`src/rtl/uart_pkg.sv`:
```
// UART receiver shared types and default constants.
// The PARITY state exists only when UART_RX_PARITY_EN is defined.
package uart_pkg;

  localparam int CLKS_PER_BIT_DEF = 16;
  localparam int DATA_BITS_DEF    = 8;

  typedef enum logic [2:0] {
    ST_IDLE   = 3'd0,
    ST_START  = 3'd1,
    ST_DATA   = 3'd2,
`ifdef UART_RX_PARITY_EN
    ST_PARITY = 3'd3,
`endif
    ST_STOP   = 3'd4,
    ST_BREAK  = 3'd5
  } uart_state_e;

endpackage

```
`src/rtl/uart_rx_if.sv`:
```
// Receive-side result bundle of uart_rx.
// The master drives data, strobes and busy; the slave consumes them.
interface uart_rx_if
  import uart_pkg::*;
#(
  parameter int DATA_BITS = DATA_BITS_DEF
);

  logic [DATA_BITS-1:0] rx_data;
  logic                 rx_valid;
  logic                 frame_err;
  logic                 parity_err;
  logic                 busy;

  modport master (
    output rx_data,
    output rx_valid,
    output frame_err,
    output parity_err,
    output busy
  );

  modport slave (
    input rx_data,
    input rx_valid,
    input frame_err,
    input parity_err,
    input busy
  );

endinterface

```
`src/rtl/sync_2ff.sv`:
```
// Two-flop single-bit synchronizer.
// Both flops reset to RST_VAL.
module sync_2ff #(
  parameter logic RST_VAL = 1'b1
) (
  input  logic clk,
  input  logic rst_n,
  input  logic d,
  output logic q
);

  logic meta;

  always_ff @(posedge clk or negedge rst_n) begin
    if (!rst_n) begin
      meta <= RST_VAL;
      q    <= RST_VAL;
    end else begin
      meta <= d;
      q    <= meta;
    end
  end

endmodule

```
`src/rtl/uart_rx.sv`:
```
// UART receiver: mid-bit sampling, break detection.
// Define UART_RX_PARITY_EN to add one even-parity bit per frame.
module uart_rx
  import uart_pkg::*;
#(
  parameter int CLKS_PER_BIT = CLKS_PER_BIT_DEF,
  parameter int DATA_BITS    = DATA_BITS_DEF
) (
  input  logic      clk,
  input  logic      rst_n,
  input  logic      rx,
  uart_rx_if.master bus
);

  localparam int CW = $clog2(CLKS_PER_BIT);
  localparam int BW = $clog2(DATA_BITS + 1);

  localparam logic [CW-1:0] HALF_END = CW'(CLKS_PER_BIT / 2 - 1);
  localparam logic [CW-1:0] BIT_END  = CW'(CLKS_PER_BIT - 1);
  localparam logic [BW-1:0] LAST_BIT = BW'(DATA_BITS - 1);

  if (CLKS_PER_BIT < 4) begin : g_bad_cpb
    $error("uart_rx: CLKS_PER_BIT must be 4 or more");
  end
  if (DATA_BITS < 5 || DATA_BITS > 8) begin : g_bad_db
    $error("uart_rx: DATA_BITS must be 5..8");
  end

  logic                 rx_s;
  uart_state_e          state;
  logic [CW-1:0]        cnt;
  logic [BW-1:0]        bit_cnt;
  logic [DATA_BITS-1:0] shift;
  logic [DATA_BITS-1:0] data_q;
  logic                 valid_q;
  logic                 ferr_q;

  sync_2ff #(
    .RST_VAL(1'b1)
  ) u_sync (
    .clk  (clk),
    .rst_n(rst_n),
    .d    (rx),
    .q    (rx_s)
  );

`ifdef UART_RX_PARITY_EN
  logic perr_q;
  logic par_bad;

  always_ff @(posedge clk or negedge rst_n) begin
    if (!rst_n) begin
      perr_q  <= 1'b0;
      par_bad <= 1'b0;
    end else begin
      perr_q <= 1'b0;
      if (state == ST_PARITY && cnt == BIT_END) begin
        par_bad <= rx_s ^ (^shift);
      end
      // Stop-bit low takes precedence so only one strobe fires
      if (state == ST_STOP && cnt == BIT_END) begin
        perr_q <= rx_s & par_bad;
      end
    end
  end

  assign bus.parity_err = perr_q;
`else
  assign bus.parity_err = 1'b0;
`endif

  always_ff @(posedge clk or negedge rst_n) begin
    if (!rst_n) begin
      state   <= ST_IDLE;
      cnt     <= '0;
      bit_cnt <= '0;
      shift   <= '0;
      data_q  <= '0;
      valid_q <= 1'b0;
      ferr_q  <= 1'b0;
    end else begin
      valid_q <= 1'b0;
      ferr_q  <= 1'b0;
      unique case (state)
        ST_IDLE: begin
          if (!rx_s) begin
            state   <= ST_START;
            cnt     <= '0;
            bit_cnt <= '0;
          end
        end
        ST_START: begin
          if (cnt == HALF_END) begin
            cnt   <= '0;
            state <= rx_s ? ST_IDLE : ST_DATA;
          end else begin
            cnt <= cnt + 1'b1;
          end
        end
        ST_DATA: begin
          if (cnt == BIT_END) begin
            cnt     <= '0;
            shift   <= {rx_s, shift[DATA_BITS-1:1]};
            bit_cnt <= bit_cnt + 1'b1;
            if (bit_cnt == LAST_BIT) begin
`ifdef UART_RX_PARITY_EN
              state <= ST_PARITY;
`else
              state <= ST_STOP;
`endif
            end
          end else begin
            cnt <= cnt + 1'b1;
          end
        end
`ifdef UART_RX_PARITY_EN
        ST_PARITY: begin
          if (cnt == BIT_END) begin
            cnt   <= '0;
            state <= ST_STOP;
          end else begin
            cnt <= cnt + 1'b1;
          end
        end
`endif
        ST_STOP: begin
          if (cnt == BIT_END) begin
            cnt <= '0;
            if (!rx_s) begin
              ferr_q <= 1'b1;
              state  <= ST_BREAK;
            end else begin
              state <= ST_IDLE;
`ifdef UART_RX_PARITY_EN
              if (!par_bad) begin
                valid_q <= 1'b1;
                data_q  <= shift;
              end
`else
              valid_q <= 1'b1;
              data_q  <= shift;
`endif
            end
          end else begin
            cnt <= cnt + 1'b1;
          end
        end
        ST_BREAK: begin
          if (rx_s) begin
            state <= ST_IDLE;
          end
        end
        default: begin
          state <= ST_IDLE;
        end
      endcase
    end
  end

  assign bus.rx_data   = data_q;
  assign bus.rx_valid  = valid_q;
  assign bus.frame_err = ferr_q;
  assign bus.busy      = (state != ST_IDLE);

endmodule

```
`src/flat_wrapper.sv`:
```
// flat-port wrapper written by rule: the top's interface ports become plain ports
module uart_rx_flat import uart_pkg::*;
#(
  parameter int CLKS_PER_BIT = CLKS_PER_BIT_DEF,
  parameter int DATA_BITS    = DATA_BITS_DEF
)
  (clk, rst_n, rx, bus_rx_data, bus_rx_valid, bus_frame_err, bus_parity_err, bus_busy);
  uart_rx_if #(.DATA_BITS(DATA_BITS)) bus_i ();
  input  logic clk;
  input  logic rst_n;
  input  logic rx;
  output wire logic [$bits(bus_i.rx_data)-1:0] bus_rx_data;
  output wire logic [$bits(bus_i.rx_valid)-1:0] bus_rx_valid;
  output wire logic [$bits(bus_i.frame_err)-1:0] bus_frame_err;
  output wire logic [$bits(bus_i.parity_err)-1:0] bus_parity_err;
  output wire logic [$bits(bus_i.busy)-1:0] bus_busy;
  assign bus_rx_data = bus_i.rx_data;
  assign bus_rx_valid = bus_i.rx_valid;
  assign bus_frame_err = bus_i.frame_err;
  assign bus_parity_err = bus_i.parity_err;
  assign bus_busy = bus_i.busy;
  uart_rx #(.CLKS_PER_BIT(CLKS_PER_BIT), .DATA_BITS(DATA_BITS)) u_core (.clk(clk), .rst_n(rst_n), .rx(rx), .bus(bus_i));
endmodule
```
`config.mk`:
```
export PLATFORM = asap7
export DESIGN_NAME = uart_rx_flat
export DESIGN_NICKNAME = d
export VERILOG_FILES = /design/src/rtl/uart_pkg.sv /design/src/rtl/uart_rx_if.sv /design/src/rtl/sync_2ff.sv /design/src/rtl/uart_rx.sv /design/src/flat_wrapper.sv
export SDC_FILE = /design/constraint.sdc
export NUM_CORES = 1
export LEC_CHECK = 0
export BUFFER_PORTS_ARGS = -buffer_cell BUFx2_ASAP7_75t_R
export CAP_MARGIN = 20
export CORE_UTILIZATION = 45
export CORNER = BC
export CTS_CLUSTER_DIAMETER = 50
export CTS_CLUSTER_SIZE = 14
export DETAILED_ROUTE_END_ITERATION = 12
export MAX_ROUTING_LAYER = M5
export PLACE_DENSITY = 0.67
export SETUP_SLACK_MARGIN = 20.0
export SLEW_MARGIN = 20
export SYNTH_ARGS = -nofsm -noshare
export SYNTH_HDL_FRONTEND = slang
export SYNTH_SLANG_ARGS = --single-unit
```
`constraint.sdc`:
```
# times in ps, capacitances in fF
create_clock -name clk -period 170 [get_ports clk]
set_input_delay 51 -clock clk [delete_from_list [all_inputs] [get_ports clk]]
set_output_delay 51 -clock clk [all_outputs]
set_load 2 [all_outputs]
```
# ---- After elaboration in Yosys (flattened, before gate mapping)
# Cells that the tools add are included.
dict set report word_totals {
  out_inout_bits 12
  elab_cells 55
  regBits 31
}
dict set report classes {
  reduce_logical 10
  eq_ne 13
  mux 21
  add_sub_neg 2
}
# operator n
set ops {}
lappend ops {{2-to-1 mux 3 bit} 7}
lappend ops {{2-to-1 mux 4 bit} 4}
lappend ops {{case mux 3 bit (5 select lines)} 1}
lappend ops {{case mux 4 bit (3 select lines)} 1}
lappend ops {{adder 4 x 1 -> 4 bit, second input constant} 2}
lappend ops {{== test 4 x 3 -> 1 bit, second input constant} 2}
lappend ops {{!= test 2 x 1 -> 1 bit, second input constant} 4}
lappend ops {{case mux 4 bit (2 select lines)} 1}
lappend ops {{== test 3 bit, second input constant} 2}
lappend ops {{2-to-1 mux 1 bit} 6}
lappend ops {{AND reduction 3 bit} 2}
lappend ops {{AND reduction 6 bit} 1}
lappend ops {{nonzero test 3 bit} 2}
lappend ops {{== test 4 bit, second input constant} 1}
lappend ops {{!= test 2 bit, second input constant} 2}
lappend ops {{AND reduction 2 bit} 2}
lappend ops {{== test 3 x 1 -> 1 bit, second input constant} 1}
lappend ops {{== test 3 x 2 -> 1 bit, second input constant} 1}
lappend ops {{logical NOT 3 bit} 1}
lappend ops {{2-to-1 mux 2 bit} 1}
lappend ops {{nonzero test 2 bit} 1}
lappend ops {{OR reduction 2 bit} 1}

# ---- Depth between registers and ports, before layout
# Gate-level depths: netlist (run 1).
dict set report depth {
  word_depth 4
  depth_mapped 7
}

# ---- By module
# From an unflattened synthesis (run 1), not the netlist that was laid out.
dict set report unflattened {
  cells_unflattened 148
  area_unflattened_um2 22.818
}
# module area_per_inst_um2 instances cells_each seq_area_each_um2
set modules_own_cells {}
lappend modules_own_cells {uart_rx 21.870 1 143 10.993}
lappend modules_own_cells {sync_2ff 0.948 1 5 0.758}

# ---- Worst setup path before layout (run 1)
# OpenSTA, ideal clock, no wires.
dict set report synth_timing {
  path_kind {reg-to-reg}
  from {register u_core.cnt[0]}
  to {register u_core.bit_cnt[1]}
  required_ps 155.3
  arrival_time_ps 175.2
  period_less_slack_ps 189.8
  stages_incl_launch_ff 7
  setup_slack_ps -19.8
  path_buffers 1
  cell_sequence {DFFASRHQNx1 -> BUFx2 -> OR5x1 -> AOI21x1 -> AND2x2 -> XNOR2x2 -> OA21x2}
}
dict set report synth_via {
  elab_chain_len 3
}
# element line
set synth_lines {}
lappend synth_lines {{start, declared} uart_rx.sv:31} ;# logic [CW-1:0] cnt;
lappend synth_lines {{start signal, assigned} uart_rx.sv:97} ;# cnt <= cnt + 1'b1;
lappend synth_lines {{start signal, assigned} uart_rx.sv:113} ;# cnt <= cnt + 1'b1;
lappend synth_lines {{start signal, assigned} uart_rx.sv:145} ;# cnt <= cnt + 1'b1;
lappend synth_lines {{== test 4 bit} uart_rx.sv:101} ;# if (cnt == BIT_END) begin
lappend synth_lines {{!= test 2 x 1 -> 1 bit (no line)} n/a}
lappend synth_lines {{AND reduction 3 bit (no line)} n/a}
lappend synth_lines {{end signal, assigned} uart_rx.sv:104} ;# bit_cnt <= bit_cnt + 1'b1;
lappend synth_lines {{end, declared} uart_rx.sv:32} ;# logic [BW-1:0] bit_cnt;
# No other way between the ends.
# A chain may end at the register's enable or synchronous reset.

# ---- Final worst setup path (run 1)
dict set report layout_timing {
  from {register u_core.state[2]}
  to {output bus_busy}
}
dict set report layout_via {
  elab_chain_len 1
}
# element line
set layout_lines {}
lappend layout_lines {{start, declared} uart_rx.sv:30} ;# uart_state_e state;
lappend layout_lines {{start signal, assigned} uart_rx.sv:95} ;# state <= rx_s ? ST_IDLE : ST_DATA;
lappend layout_lines {{nonzero test 3 bit} uart_rx.sv:163} ;# assign bus.busy = (state != ST_IDLE);
lappend layout_lines {{end, declared} flat_wrapper.sv:16} ;# output wire logic [$bits(bus_i.busy)-1:0] bus_busy;
# No other way between the ends.

==> insert_results.sql, run 1 <==
INSERT INTO impl_metrics (metric_group, metric, value, unit) VALUES
('cts', 'tritoncts', 'built', ''),
('floorplan', 'io-pin-count', '15', ''),
('placed_design', 'buffer_ports.inserted', '13', ''),
('cts', 'number_of_buffers_added_by_the_clock_tree_synthesis_step', '5', ''),
('synthesis', 'synth_common_cells', 'DFFASRHQNx1_ASAP7_75t_R, INVx1_ASAP7_75t_R, NAND2x1_ASAP7_75t_R, OA21x2_ASAP7_75t_R, AOI21x1_ASAP7_75t_R', ''),
('floorplan', 'die_width', '9.047', 'µm'),
('flow_run', 'cap_viol_max_count', '0', ''),
('synthesis', 'ys_seq_elements', '31', ''),
('drt', 'route.vias.total', '1534', ''),
('sta', 'tightestPinTransition', '76.16', 'ps'),
('setup_path', 'critical_path.endpoint_type', 'primary output', ''),
('cts', 'htreeDepth', '2', ''),
('setup_path', 'worstPathCellList', 'BUFx6f, AND3x4, BUFx6f, INVx4, BUFx6f', ''),
('sta', 'worst_hold_slack', '10.86', 'ps'),
('cells_and_area', 'final-instance-count-excl-fill', '280', ''),
('setup_path', 'worstPathRequired', '119', 'ps'),
('sta', 'report.final.setup_viol', '22', ''),
('drt', 'routed_wl', '381', 'µm'),
('placed_design', 'place_congestion', '0.5087', ''),
('synthesis', 'yosys.area.top_type', 'DFFASRHQNx1_ASAP7_75t_R', ''),
('run_status', 'status', 'finished with violations', ''),
('drt', 'drt-vias-per-instance', '5.479', ''),
('cells_and_area', 'finalCoreUtilization', '64.28', '%'),
('setup_path', 'crit_path_max_fanout', '2', ''),
('min_path', 'hold_class', 'in -> reg', ''),
('synthesis', 'synthMostInstantiatedCell', 'DFFASRHQNx1_ASAP7_75t_R', ''),
('placed_design', 'placed_cell_area', '27.35', 'µm²'),
('synthesis', 'seq_area_frac_synth', '52.58', '%'),
('power_and_ir_drop', 'power.static_leakage', '18.40', 'nW'),
('sta', 'slew_headroom', '76.20', '%'),
('synthesis', 'synth-async-reset-ratio', '100.0', '%'),
('synthesis', 'post_synth_main_area_contributors', 'DFFASRHQNx1_ASAP7_75t_R, OA21x2_ASAP7_75t_R, AOI21x1_ASAP7_75t_R, NAND2x1_ASAP7_75t_R, INVx1_ASAP7_75t_R', ''),
('sta', 'unrepaired_setup_endpoints_after_global_routing', 'true', ''),
('setup_path', 'criticalPathCategory', 'reg -> out', ''),
('synthesis', 'syn_area_per_cell', '0.1520', 'µm²'),
('cts', 'cts_root_buf', 'BUFx2_ASAP7_75t_R', ''),
('cts', 'clkSinkCount', '31', ''),
('drt', 'detail-route-antenna-nets', '0', ''),
('synthesis', 'yosysTopAreaCellShare', '52.58', '%'),
('cts', 'ctsLongestPathBuffers', '2', ''),
('global_route', 'grt.overflow.total', '0', ''),
('setup_path', 'worstPathArrival', '144', 'ps'),
('setup_path', 'worstRegToRegCells', '7', ''),
('sta', 'achievable-frequency', '5125', 'MHz'),
('setup_path', 'reg2reg_to', 'u_core.state[1]', ''),
('run_status', 'failing_checks', 'negative setup slack', ''),
('drt', 'drc_errors', '0', ''),
('floorplan', 'dieArea', '81.85', 'µm²'),
('sta', 'setup_total_negative_slack', '-250.1', 'ps'),
('min_path', 'timing.hold.worst_path_depth', '1', ''),
('setup_path', 'rrSetupSlack', '-25', 'ps'),
('min_path', 'hold_start', 'rx', ''),
('power_and_ir_drop', 'ir_worst_vdd', '7376', 'µV'),
('floorplan', 'die-height', '9.047', 'µm'),
('min_path', 'hold_path_end', 'u_core.u_sync.meta', ''),
('cells_and_area', 'nNetsFinal', '233', ''),
('floorplan', 'num_rows', '25', ''),
('drt', 'iteration_0_drc_markers', '45', ''),
('sta', 'post-route-worst-setup-slack', '-25.12', 'ps'),
('setup_path', 'slowest_stage', 'DFFASRHQNx1_ASAP7_75t_R', ''),
('setup_path', 'worstReg2RegStart', 'u_core.state[2]', ''),
('sta', 'post-route-period-util', '114.8', '%'),
('drt', 'detail_route.first_pass.iterations', '3', ''),
('sta', 'hold_violations', '0', ''),
('synthesis', 'yosys_warnings', '1', ''),
('cts', 'clkLatencyLatePin', '36', 'ps'),
('cells_and_area', 'drive_gt1_share', '41.30', '%'),
('global_route', 'grt_max_degree', '23', ''),
('placed_design', 'detail_placement_hpwl', '270', 'µm'),
('cells_and_area', 'diodes', '0', ''),
('global_route', 'grt_use_total', '8.513', '%');
==> cell usage in the layout (no fill, tap or decap), types with 3 or more instances in the layout <==
| master | Yosys | layout |
|---|---|---|
| DFFASRHQNx1_ASAP7_75t_R | 31 | 31 |
| INVx1_ASAP7_75t_R | 21 | 19 |
| NAND2x1_ASAP7_75t_R | 14 | 14 |
| NOR2x1_ASAP7_75t_R | 8 | 7 |
| BUFx6f_ASAP7_75t_R | 4 | 9 |
| BUFx3_ASAP7_75t_R | 1 | 43 |
| OAI21x1_ASAP7_75t_R | 3 | 3 |
| AND3x1_ASAP7_75t_R | 3 | 3 |
| AO21x1_ASAP7_75t_R | 3 | 3 |
| OR3x2_ASAP7_75t_R | 2 | 3 |
| TIEHIx1_ASAP7_75t_R | 1 | 31 |
| AOI21x1_ASAP7_75t_R | 11 | 11 |
| AND2x2_ASAP7_75t_R | 8 | 8 |
| OA21x2_ASAP7_75t_R | 14 | 14 |
| BUFx2_ASAP7_75t_R | 3 | 7 |
==> report_power, final <==
part           switching, mW  internal (mW)  leakage [nW]
registers             0.0697          0.320          3.43
clock network         0.0900          0.105         0.598
logic                  0.161          0.174          14.4
total                  0.321          0.600          18.4
==> cell type report <==
cell class                      instances  area [µm²]
Multi-Input combinational cell         85       8.879
Fill cell                             260       16.93
Timing Repair Buffer                   54       5.220
Clock buffer                            7      0.7727
Tie cell                               32       1.400
Tap cell                               50       1.458
Sequential cell                        31       11.75
Inverter                               21      0.9769
==> sequential cells by signal, indices dropped and copies added (netlist names) <==
name / cells
u_core.bus.frame_err: 1
u_core.shift: 8
u_core.state: 3
u_core.u_sync.meta: 1
u_core.cnt: 4
u_core.bit_cnt: 4
u_core.u_sync.q: 1
u_core.bus.rx_valid: 1
u_core.bus.rx_data: 8
==> worst max path at each step <==
stage | from | to | slack, ps
2_1_floorplan | u_core.state[1] | u_core.bit_cnt[1] | -16
5_1_grt | u_core.state[2] | bus_busy | -31
3_5_place_dp | u_core.state[1] | u_core.bit_cnt[1] | -9
3_3_place_gp | u_core.state[1] | u_core.bit_cnt[1] | -5
4_1_cts | u_core.state[2] | bus_busy | -25
6_report | u_core.state[2] | bus_busy | -25
==> critical path: cells and delay by family (launching register included) <==
kind                   cells  cell delay (ps)
DFF                        1               45
and+or+nand+nor            1               18
buffers and inverters      4               43
==> cell families after synthesis <==
logic type / after synthesis / share of synthesized area, %
AOI/OAI and AO/OA: 36 / 17.87
xor gates and xnor gates: 1 / 0.7175
buffers and inverters: 29 / 8.089
DFF: 31 / 52.58
other: 2 / 0.3914
and+or+nand+nor: 48 / 20.35
==> layer usage <==
metal / global-route usage (%) / wire length (µm) / vias up / part of all wire (%)
M1: - / - / 607 / -
M2: 14.36 / 151 / 859 / 40
M3: 13.32 / 197 / 56 / 52
M4: 2.344 / 22 / 12 / 5.8
M5: 1.799 / 9 / 0 / 2.4
M6: - / 0 / 0 / 0
M7: - / 0 / - / 0
==> repair_timing <==
action,in CTS,in global routing
gates resized for setup,20,2
setup endpoints to repair,39,40
pin swaps,6,0
setup buffers,13,5
cloned,1,0
hold buffers,0,0
==> through the flow <==
stage,setup slack (ps),power (mW)
after floorplan,-16.15,0.6384
after global placement,-5.364,0.7076
after detailed placement,-8.688,0.7139
after CTS,-25.26,0.9221
after global routing,-31.23,0.9507
final,-25.12,0.9203
No activity file was read; power rests on OpenSTA's default activity.
==> run 2, diff against run 1 <==
--- a/config.mk
+++ b/config.mk
@@ -13,7 +13,6 @@
 export CTS_CLUSTER_SIZE = 14
 export DETAILED_ROUTE_END_ITERATION = 12
 export MAX_ROUTING_LAYER = M5
-export PLACE_DENSITY = 0.67
 export SETUP_SLACK_MARGIN = 20.0
 export SLEW_MARGIN = 20
 export SYNTH_ARGS = -nofsm -noshare
==> constraint.sdc (replaced) <==
# times in ps, capacitances in fF
create_clock -name clk -period 180 [get_ports clk]
set_input_delay 54 -clock clk [delete_from_list [all_inputs] [get_ports clk]]
set_output_delay 54 -clock clk [all_outputs]
set_load 2 [all_outputs]
==> insert_results.sql, run 2 (synthesis results as in run 1) <==
INSERT INTO impl_metrics (metric_group, metric, value, unit) VALUES
('global_route', 'grt_first_pass_wirelength', '648', 'µm'),
('drt', 'wl_cell', '1.352', 'µm'),
('setup_path', 'worstPathCellList', 'BUFx6f, AND3x4, INVx4, BUFx6f', ''),
('placed_design', 'dpl_worst_slack', '-0.2142', 'ps'),
('cts', 'clkSinkCount', '31', ''),
('drt', 'route.vias.total', '1527', ''),
('floorplan', 'die-height', '9.047', 'µm'),
('cts', 'number_of_buffers_added_by_the_clock_tree_synthesis_step', '5', ''),
('flow_run', 'cap_viol_max_count', '0', ''),
('sta', 'post-route-period-util', '108.2', '%'),
('cts', 'clkLatencyLatePin', '38', 'ps'),
('sta', 'hold_violations', '0', ''),
('cts', 'cts.clk_slew.worst_paths', '21', 'ps'),
('setup_path', 'critical_path.startpoint_type', 'flop', ''),
('cells_and_area', 'diodes', '0', ''),
('cells_and_area', 'fillerInstances', '269', ''),
('cells_and_area', 'mostFrequentLayoutCells', 'BUFx3_ASAP7_75t_R, DFFASRHQNx1_ASAP7_75t_R, TIEHIx1_ASAP7_75t_R', ''),
('setup_path', 'slowest_stage', 'DFFASRHQNx1_ASAP7_75t_R', ''),
('cells_and_area', 'post_route_cell_area', '31.30', 'µm²'),
('drt', 'iteration_0_drc_markers', '35', ''),
('sta', 'tightestPinTransition', '53.27', 'ps'),
('setup_path', 'worstPathRequired', '126', 'ps'),
('drt', 'routed_wl', '384', 'µm'),
('power_and_ir_drop', 'power.static_leakage', '19.68', 'nW'),
('cells_and_area', 'final-instance-count-excl-fill', '284', ''),
('global_route', 'grt.m2_usage', '14.01', '%'),
('run_status', 'failing_checks', 'negative setup slack', ''),
('sta', 'setup_total_negative_slack', '-109.1', 'ps'),
('sta', 'worst_hold_slack', '13.05', 'ps'),
('cts', 'cts_root_buf', 'BUFx2_ASAP7_75t_R', ''),
('global_route', 'number_of_global_route_vias_before_repair', '1458', ''),
('global_route', 'top_usage_layer', 'M2', ''),
('sta', 'finalWorstPathRequiredPeriod', '194.8', 'ps'),
('setup_path', 'critPathBufInv', '3', ''),
('sta', 'slew_headroom', '83.35', '%'),
('cells_and_area', 'finalCoreUtilization', '66.06', '%'),
('placed_design', 'placed_cell_area', '27.08', 'µm²'),
('setup_path', 'cp_slowest_stage_delay', '48', 'ps'),
('cts', 'ctsLongestPathBuffers', '2', ''),
('setup_path', 'rrSetupSlack', '-13', 'ps'),
('power_and_ir_drop', 'powerDensity', '28680', 'nW/µm²'),
('floorplan', 'die_width', '9.047', 'µm'),
('cells_and_area', 'mostFrequentLayoutCell', 'BUFx3_ASAP7_75t_R', ''),
('setup_path', 'criticalPathCategory', 'reg -> out', ''),
('placed_design', 'placed_cells', '251', ''),
('setup_path', 'crit_path_max_fanout', '2', ''),
('sta', 'report.final.setup_viol', '16', ''),
('sta', 'post-route-worst-setup-slack', '-14.85', 'ps'),
('floorplan', 'initial_core_util', '47.17', '%'),
('floorplan', 'core_area', '47.39', 'µm²'),
('drt', 'detail-route-antenna-nets', '0', ''),
('cells_and_area', 'nNetsFinal', '236', ''),
('drt', 'drt-vias-per-instance', '5.377', ''),
('sta', 'unrepaired_setup_endpoints_after_global_routing', 'true', ''),
('sta', 'finClkSkew', '3.516', 'ps'),
('cts', 'tritoncts', 'built', ''),
('cts', 'htreeDepth', '2', ''),
('setup_path', 'timing.critical_path.max_delay_family', 'flip-flops', ''),
('global_route', 'grtUsagem4', '2.552', '%'),
('global_route', 'grt_use_total', '8.475', '%'),
('drt', 'drc_errors', '0', ''),
('setup_path', 'worstPathArrival', '141', 'ps'),
('cells_and_area', 'area_growth_syn_to_layout', '40.05', '%'),
('run_status', 'status', 'finished with violations', ''),
('placed_design', 'place_congestion', '0.5516', ''),
('power_and_ir_drop', 'ir_worst_vdd', '6006', 'µV'),
('sta', 'achievable-frequency', '5132', 'MHz'),
('min_path', 'hold_class', 'in -> reg', ''),
('floorplan', 'dieArea', '81.85', 'µm²'),
('drt', 'detail_route.first_pass.iterations', '3', ''),
('power_and_ir_drop', 'power', '897.9', 'µW'),
('cells_and_area', 'drive_gt1_share', '42.74', '%'),
('placed_design', 'detail_placement_hpwl', '260.8', 'µm'),
('setup_path', 'critical_path.endpoint_type', 'primary output', ''),
('setup_path', 'path_common_cell', 'BUFx6f_ASAP7_75t_R', ''),
('global_route', 'grt.overflow.total', '0', ''),
('global_route', 'grt_max_degree', '19', ''),
('floorplan', 'io-pin-count', '15', ''),
('placed_design', 'buffer_ports.inserted', '13', ''),
('sta', 'report.final.slew_viol_count', '0', ''),
('global_route', 'grt_use_m3', '13.16', '%'),
('floorplan', 'num_rows', '25', '');
[run 2: what timing repair did]
| item | 4_1_cts | 5_1_grt |
|---|---|---|
| hold buffers | 0 | 0 |
| pin swaps | 8 | 9 |
| gates resized for setup | 18 | 12 |
| setup buffers | 15 | 9 |
| gates cloned | 1 | 0 |
| endpoints found under the setup margin | 33 | 40 |
[run 2: worst paths after layout]
| check | from | endpoint | depth (start not counted) |
|---|---|---|---|
| setup / recovery | u_core.state[1] | bus_busy | 4 |
| hold / removal | rx | u_core.u_sync.meta | 1 |
| setup reg to reg | u_core.state[1] | u_core.state[1] | 7 |
| hold reg to reg | u_core.u_sync.meta | u_core.u_sync.q | 1 |
| max in group asynchronous | rst_n | u_core.shift[3] | 2 |
| min in group asynchronous | rst_n | u_core.bit_cnt[3] | 1 |
[run 2: routing by layer]
layer  routed length [µm]  up-vias
M1                      -      614
M2                    150      836
M3                    194       62
M4                     29       15
M5                     10        0
M6                      0        0
M7                      0        -
[run 2: cell type report]
| class | count | area, µm² | area share (%) |
|---|---|---|---|
| tie | 32 | 1.400 | 4.471 |
| inverter | 21 | 0.9623 | 3.074 |
| sequential | 31 | 11.75 | 37.54 |
| multi-input combinational | 85 | 9.127 | 29.16 |
| timing repair buffer | 57 | 5.759 | 18.40 |
| tap | 50 | 1.458 | 4.658 |
| clock inverter | 1 | 0.07290 | 0.2329 |
| clock buffer | 7 | 0.7727 | 2.469 |
[run 2: report_power, final]
part	switching [mW]	total, mW	internal [mW]
clock network	0.0914	0.194	0.102
logic	0.159	0.337	0.179
registers	0.0646	0.367	0.302
==> run 3, diff against run 2 <==
--- a/config.mk
+++ b/config.mk
@@ -14,6 +14,7 @@
 export DETAILED_ROUTE_END_ITERATION = 12
 export MAX_ROUTING_LAYER = M5
 export SETUP_SLACK_MARGIN = 20.0
+export SKIP_CTS_REPAIR_TIMING = 1
 export SLEW_MARGIN = 20
 export SYNTH_ARGS = -nofsm -noshare
 export SYNTH_HDL_FRONTEND = slang
==> insert_results.sql, run 3 (synthesis results as in run 1) <==
INSERT INTO impl_metrics (metric_group, metric, value, unit) VALUES
('run_status', 'status', 'finished with violations', ''),
('run_status', 'failing_checks', 'negative setup slack', ''),
('placed_design', 'place_congestion', '0.5516', ''),
('sta', 'post-route-period-util', '111.9', '%'),
('setup_path', 'rrSetupSlack', '-21', 'ps'),
('cells_and_area', 'multi_input_comb_area', '9.317', 'µm²'),
('sta', 'post-route-worst-setup-slack', '-21.48', 'ps'),
('drt', 'routed_wl', '376', 'µm'),
('cells_and_area', 'area_growth_syn_to_layout', '34.57', '%'),
('cts', 'tritoncts', 'built', ''),
('floorplan', 'die_width', '9.047', 'µm'),
('setup_path', 'timing.critical_path.max_delay_family', 'simple AND/OR/NAND/NOR gates', ''),
('cells_and_area', 'mostFrequentLayoutCell', 'BUFx3_ASAP7_75t_R', ''),
('global_route', 'grt_max_degree', '19', ''),
('cts', 'clkLatencyLatePin', '38', 'ps'),
('power_and_ir_drop', 'power.static_leakage', '17.45', 'nW'),
('cts', 'number_of_buffers_added_by_the_clock_tree_synthesis_step', '5', ''),
('drt', 'routed-wl-m4', '24', 'µm'),
('setup_path', 'cp_slowest_stage_delay', '51', 'ps'),
('placed_design', 'buffer_ports.inserted', '13', ''),
('sta', 'tightestPinTransition', '51.98', 'ps'),
('setup_path', 'worstPathCellList', 'BUFx6f, AND3x4, BUFx3, OR3x2, OR3x2, BUFx3, NOR2x1, AO21x1', ''),
('setup_path', 'critical_path.endpoint_type', 'flop', ''),
('placed_design', 'placed_cells', '251', ''),
('cells_and_area', 'finalCoreUtilization', '63.48', '%'),
('floorplan', 'core_area', '47.39', 'µm²'),
('setup_path', 'critPathBufInv', '3', ''),
('drt', 'detail_route.first_pass.iterations', '3', ''),
('power_and_ir_drop', 'powerDensity', '29000', 'nW/µm²'),
('cts', 'cts.clk_slew.worst_paths', '21', 'ps'),
('cts', 'ctsLongestPathBuffers', '2', ''),
('sta', 'report.final.setup_viol', '12', ''),
('drt', 'detailroute.wirelength.m3', '187', 'µm'),
('drt', 'route.vias.total', '1510', ''),
('cts', 'clkSinkCount', '31', ''),
('placed_design', 'detail_placement_hpwl', '260.8', 'µm'),
('setup_path', 'worstPathRequired', '204', 'ps'),
('setup_path', 'criticalPathCategory', 'reg -> reg', ''),
('cells_and_area', 'diodes', '0', ''),
('drt', 'drt-vias-per-instance', '5.491', ''),
('floorplan', 'num_rows', '25', ''),
('sta', 'report.final.slew_viol_count', '0', ''),
('flow_run', 'cap_viol_max_count', '0', ''),
('cells_and_area', 'nNetsFinal', '227', ''),
('setup_path', 'slowest_stage', 'DFFASRHQNx1_ASAP7_75t_R', ''),
('cts', 'htreeDepth', '2', ''),
('cts', 'cts_root_buf', 'BUFx2_ASAP7_75t_R', ''),
('sta', 'worst_hold_slack', '13.28', 'ps'),
('drt', 'm2_length', '155', 'µm'),
('cells_and_area', 'final-instance-count-excl-fill', '275', ''),
('cells_and_area', 'fillerInstances', '280', ''),
('setup_path', 'critical_path.startpoint_type', 'flop', ''),
('global_route', 'grt_use_total', '7.779', '%'),
('sta', 'achievable-frequency', '4963', 'MHz'),
('global_route', 'grt_first_pass_wirelength', '589', 'µm'),
('min_path', 'hold_class', 'in -> reg', ''),
('drt', 'wl_cell', '1.367', 'µm'),
('setup_path', 'crit_path_max_fanout', '4', ''),
('cells_and_area', 'area.sequential', '11.75', 'µm²'),
('cells_and_area', 'drive_gt1_share', '40.00', '%'),
('global_route', 'number_of_global_route_vias_before_repair', '1349', ''),
('cells_and_area', 'mostFrequentLayoutCells', 'BUFx3_ASAP7_75t_R, DFFASRHQNx1_ASAP7_75t_R, TIEHIx1_ASAP7_75t_R', ''),
('floorplan', 'die-height', '9.047', 'µm'),
('floorplan', 'initial_core_util', '47.17', '%'),
('sta', 'hold_violations', '0', ''),
('sta', 'finalWorstPathRequiredPeriod', '201.5', 'ps'),
('sta', 'unrepaired_setup_endpoints_after_global_routing', 'true', ''),
('floorplan', 'dieArea', '81.85', 'µm²'),
('drt', 'drc_errors', '0', ''),
('setup_path', 'worstPathArrival', '225', 'ps'),
('floorplan', 'io-pin-count', '15', ''),
('drt', 'iteration_0_drc_markers', '25', ''),
('sta', 'slew_headroom', '83.76', '%'),
('power_and_ir_drop', 'power', '872.2', 'µW'),
('global_route', 'grt.overflow.total', '0', ''),
('sta', 'finClkSkew', '3.740', 'ps'),
('drt', 'detail-route-antenna-nets', '0', ''),
('power_and_ir_drop', 'ir_worst_vdd', '5848', 'µV');
==> run 3: power breakdown <==
part | internal [mW] | switching, mW | leakage, nW
registers | 0.302 | 0.0644 | 3.43
logic | 0.160 | 0.151 | 13.4
clock network | 0.102 | 0.0915 | 0.647
==> run 3: per-stage QoR <==
step / setup slack [ps] / cell area (µm²) / TNS, ps
2_1_floorplan: -6.163 / 23.75 / -24.79
3_3_place_gp: 1.858 / 27.08 / 0
3_5_place_dp: -0.2142 / 27.08 / -0.3082
4_1_cts: -32.58 / 27.92 / -60.51
5_1_grt: -26.19 / 30.08 / -160.3
6_report: -21.48 / 30.08 / -83.68
==> run 3: routing by layer <==
metal  track usage, %  up-vias  part of all wire (%)
M1                  -      598                     -
M2              12.91      851                    41
M3              11.92       46                    50
M4              2.396       15                   6.4
M5              1.963        0                   2.1
M6                  -        0                     0
M7                  -        -                     0
==> run 3: layout make-up <==
cell class / instances / area share, %
Multi-Input combinational cell: 87 / 30.97
Clock inverter: 1 / 0.2424
Timing Repair Buffer: 46 / 14.45
Tap cell: 50 / 4.847
Inverter: 21 / 3.199
Clock buffer: 7 / 2.569
Sequential cell: 31 / 39.07
Tie cell: 32 / 4.653
==> run 3: worst paths after layout <==
path | cells after the start | from | endpoint
min reg2reg | 1 | u_core.u_sync.meta | u_core.u_sync.q
min in group asynchronous | 1 | rst_n | u_core.bit_cnt[3]
max reg2reg | 8 | u_core.state[1] | u_core.state[0]
max in group asynchronous | 2 | rst_n | u_core.shift[3]
min | 1 | rx | u_core.u_sync.meta
max | 8 | u_core.state[1] | u_core.state[0]
==> run 3: worst reg2reg max path: stages (launching register included) <==
cell and delay, ps:
DFFASRHQNx1_ASAP7_75t_R 51, BUFx6f_ASAP7_75t_R 18, AND3x4_ASAP7_75t_R 21, BUFx3_ASAP7_75t_R 14, OR3x2_ASAP7_75t_R 25, OR3x2_ASAP7_75t_R 26
BUFx3_ASAP7_75t_R 15, NOR2x1_ASAP7_75t_R 7, AO21x1_ASAP7_75t_R 11
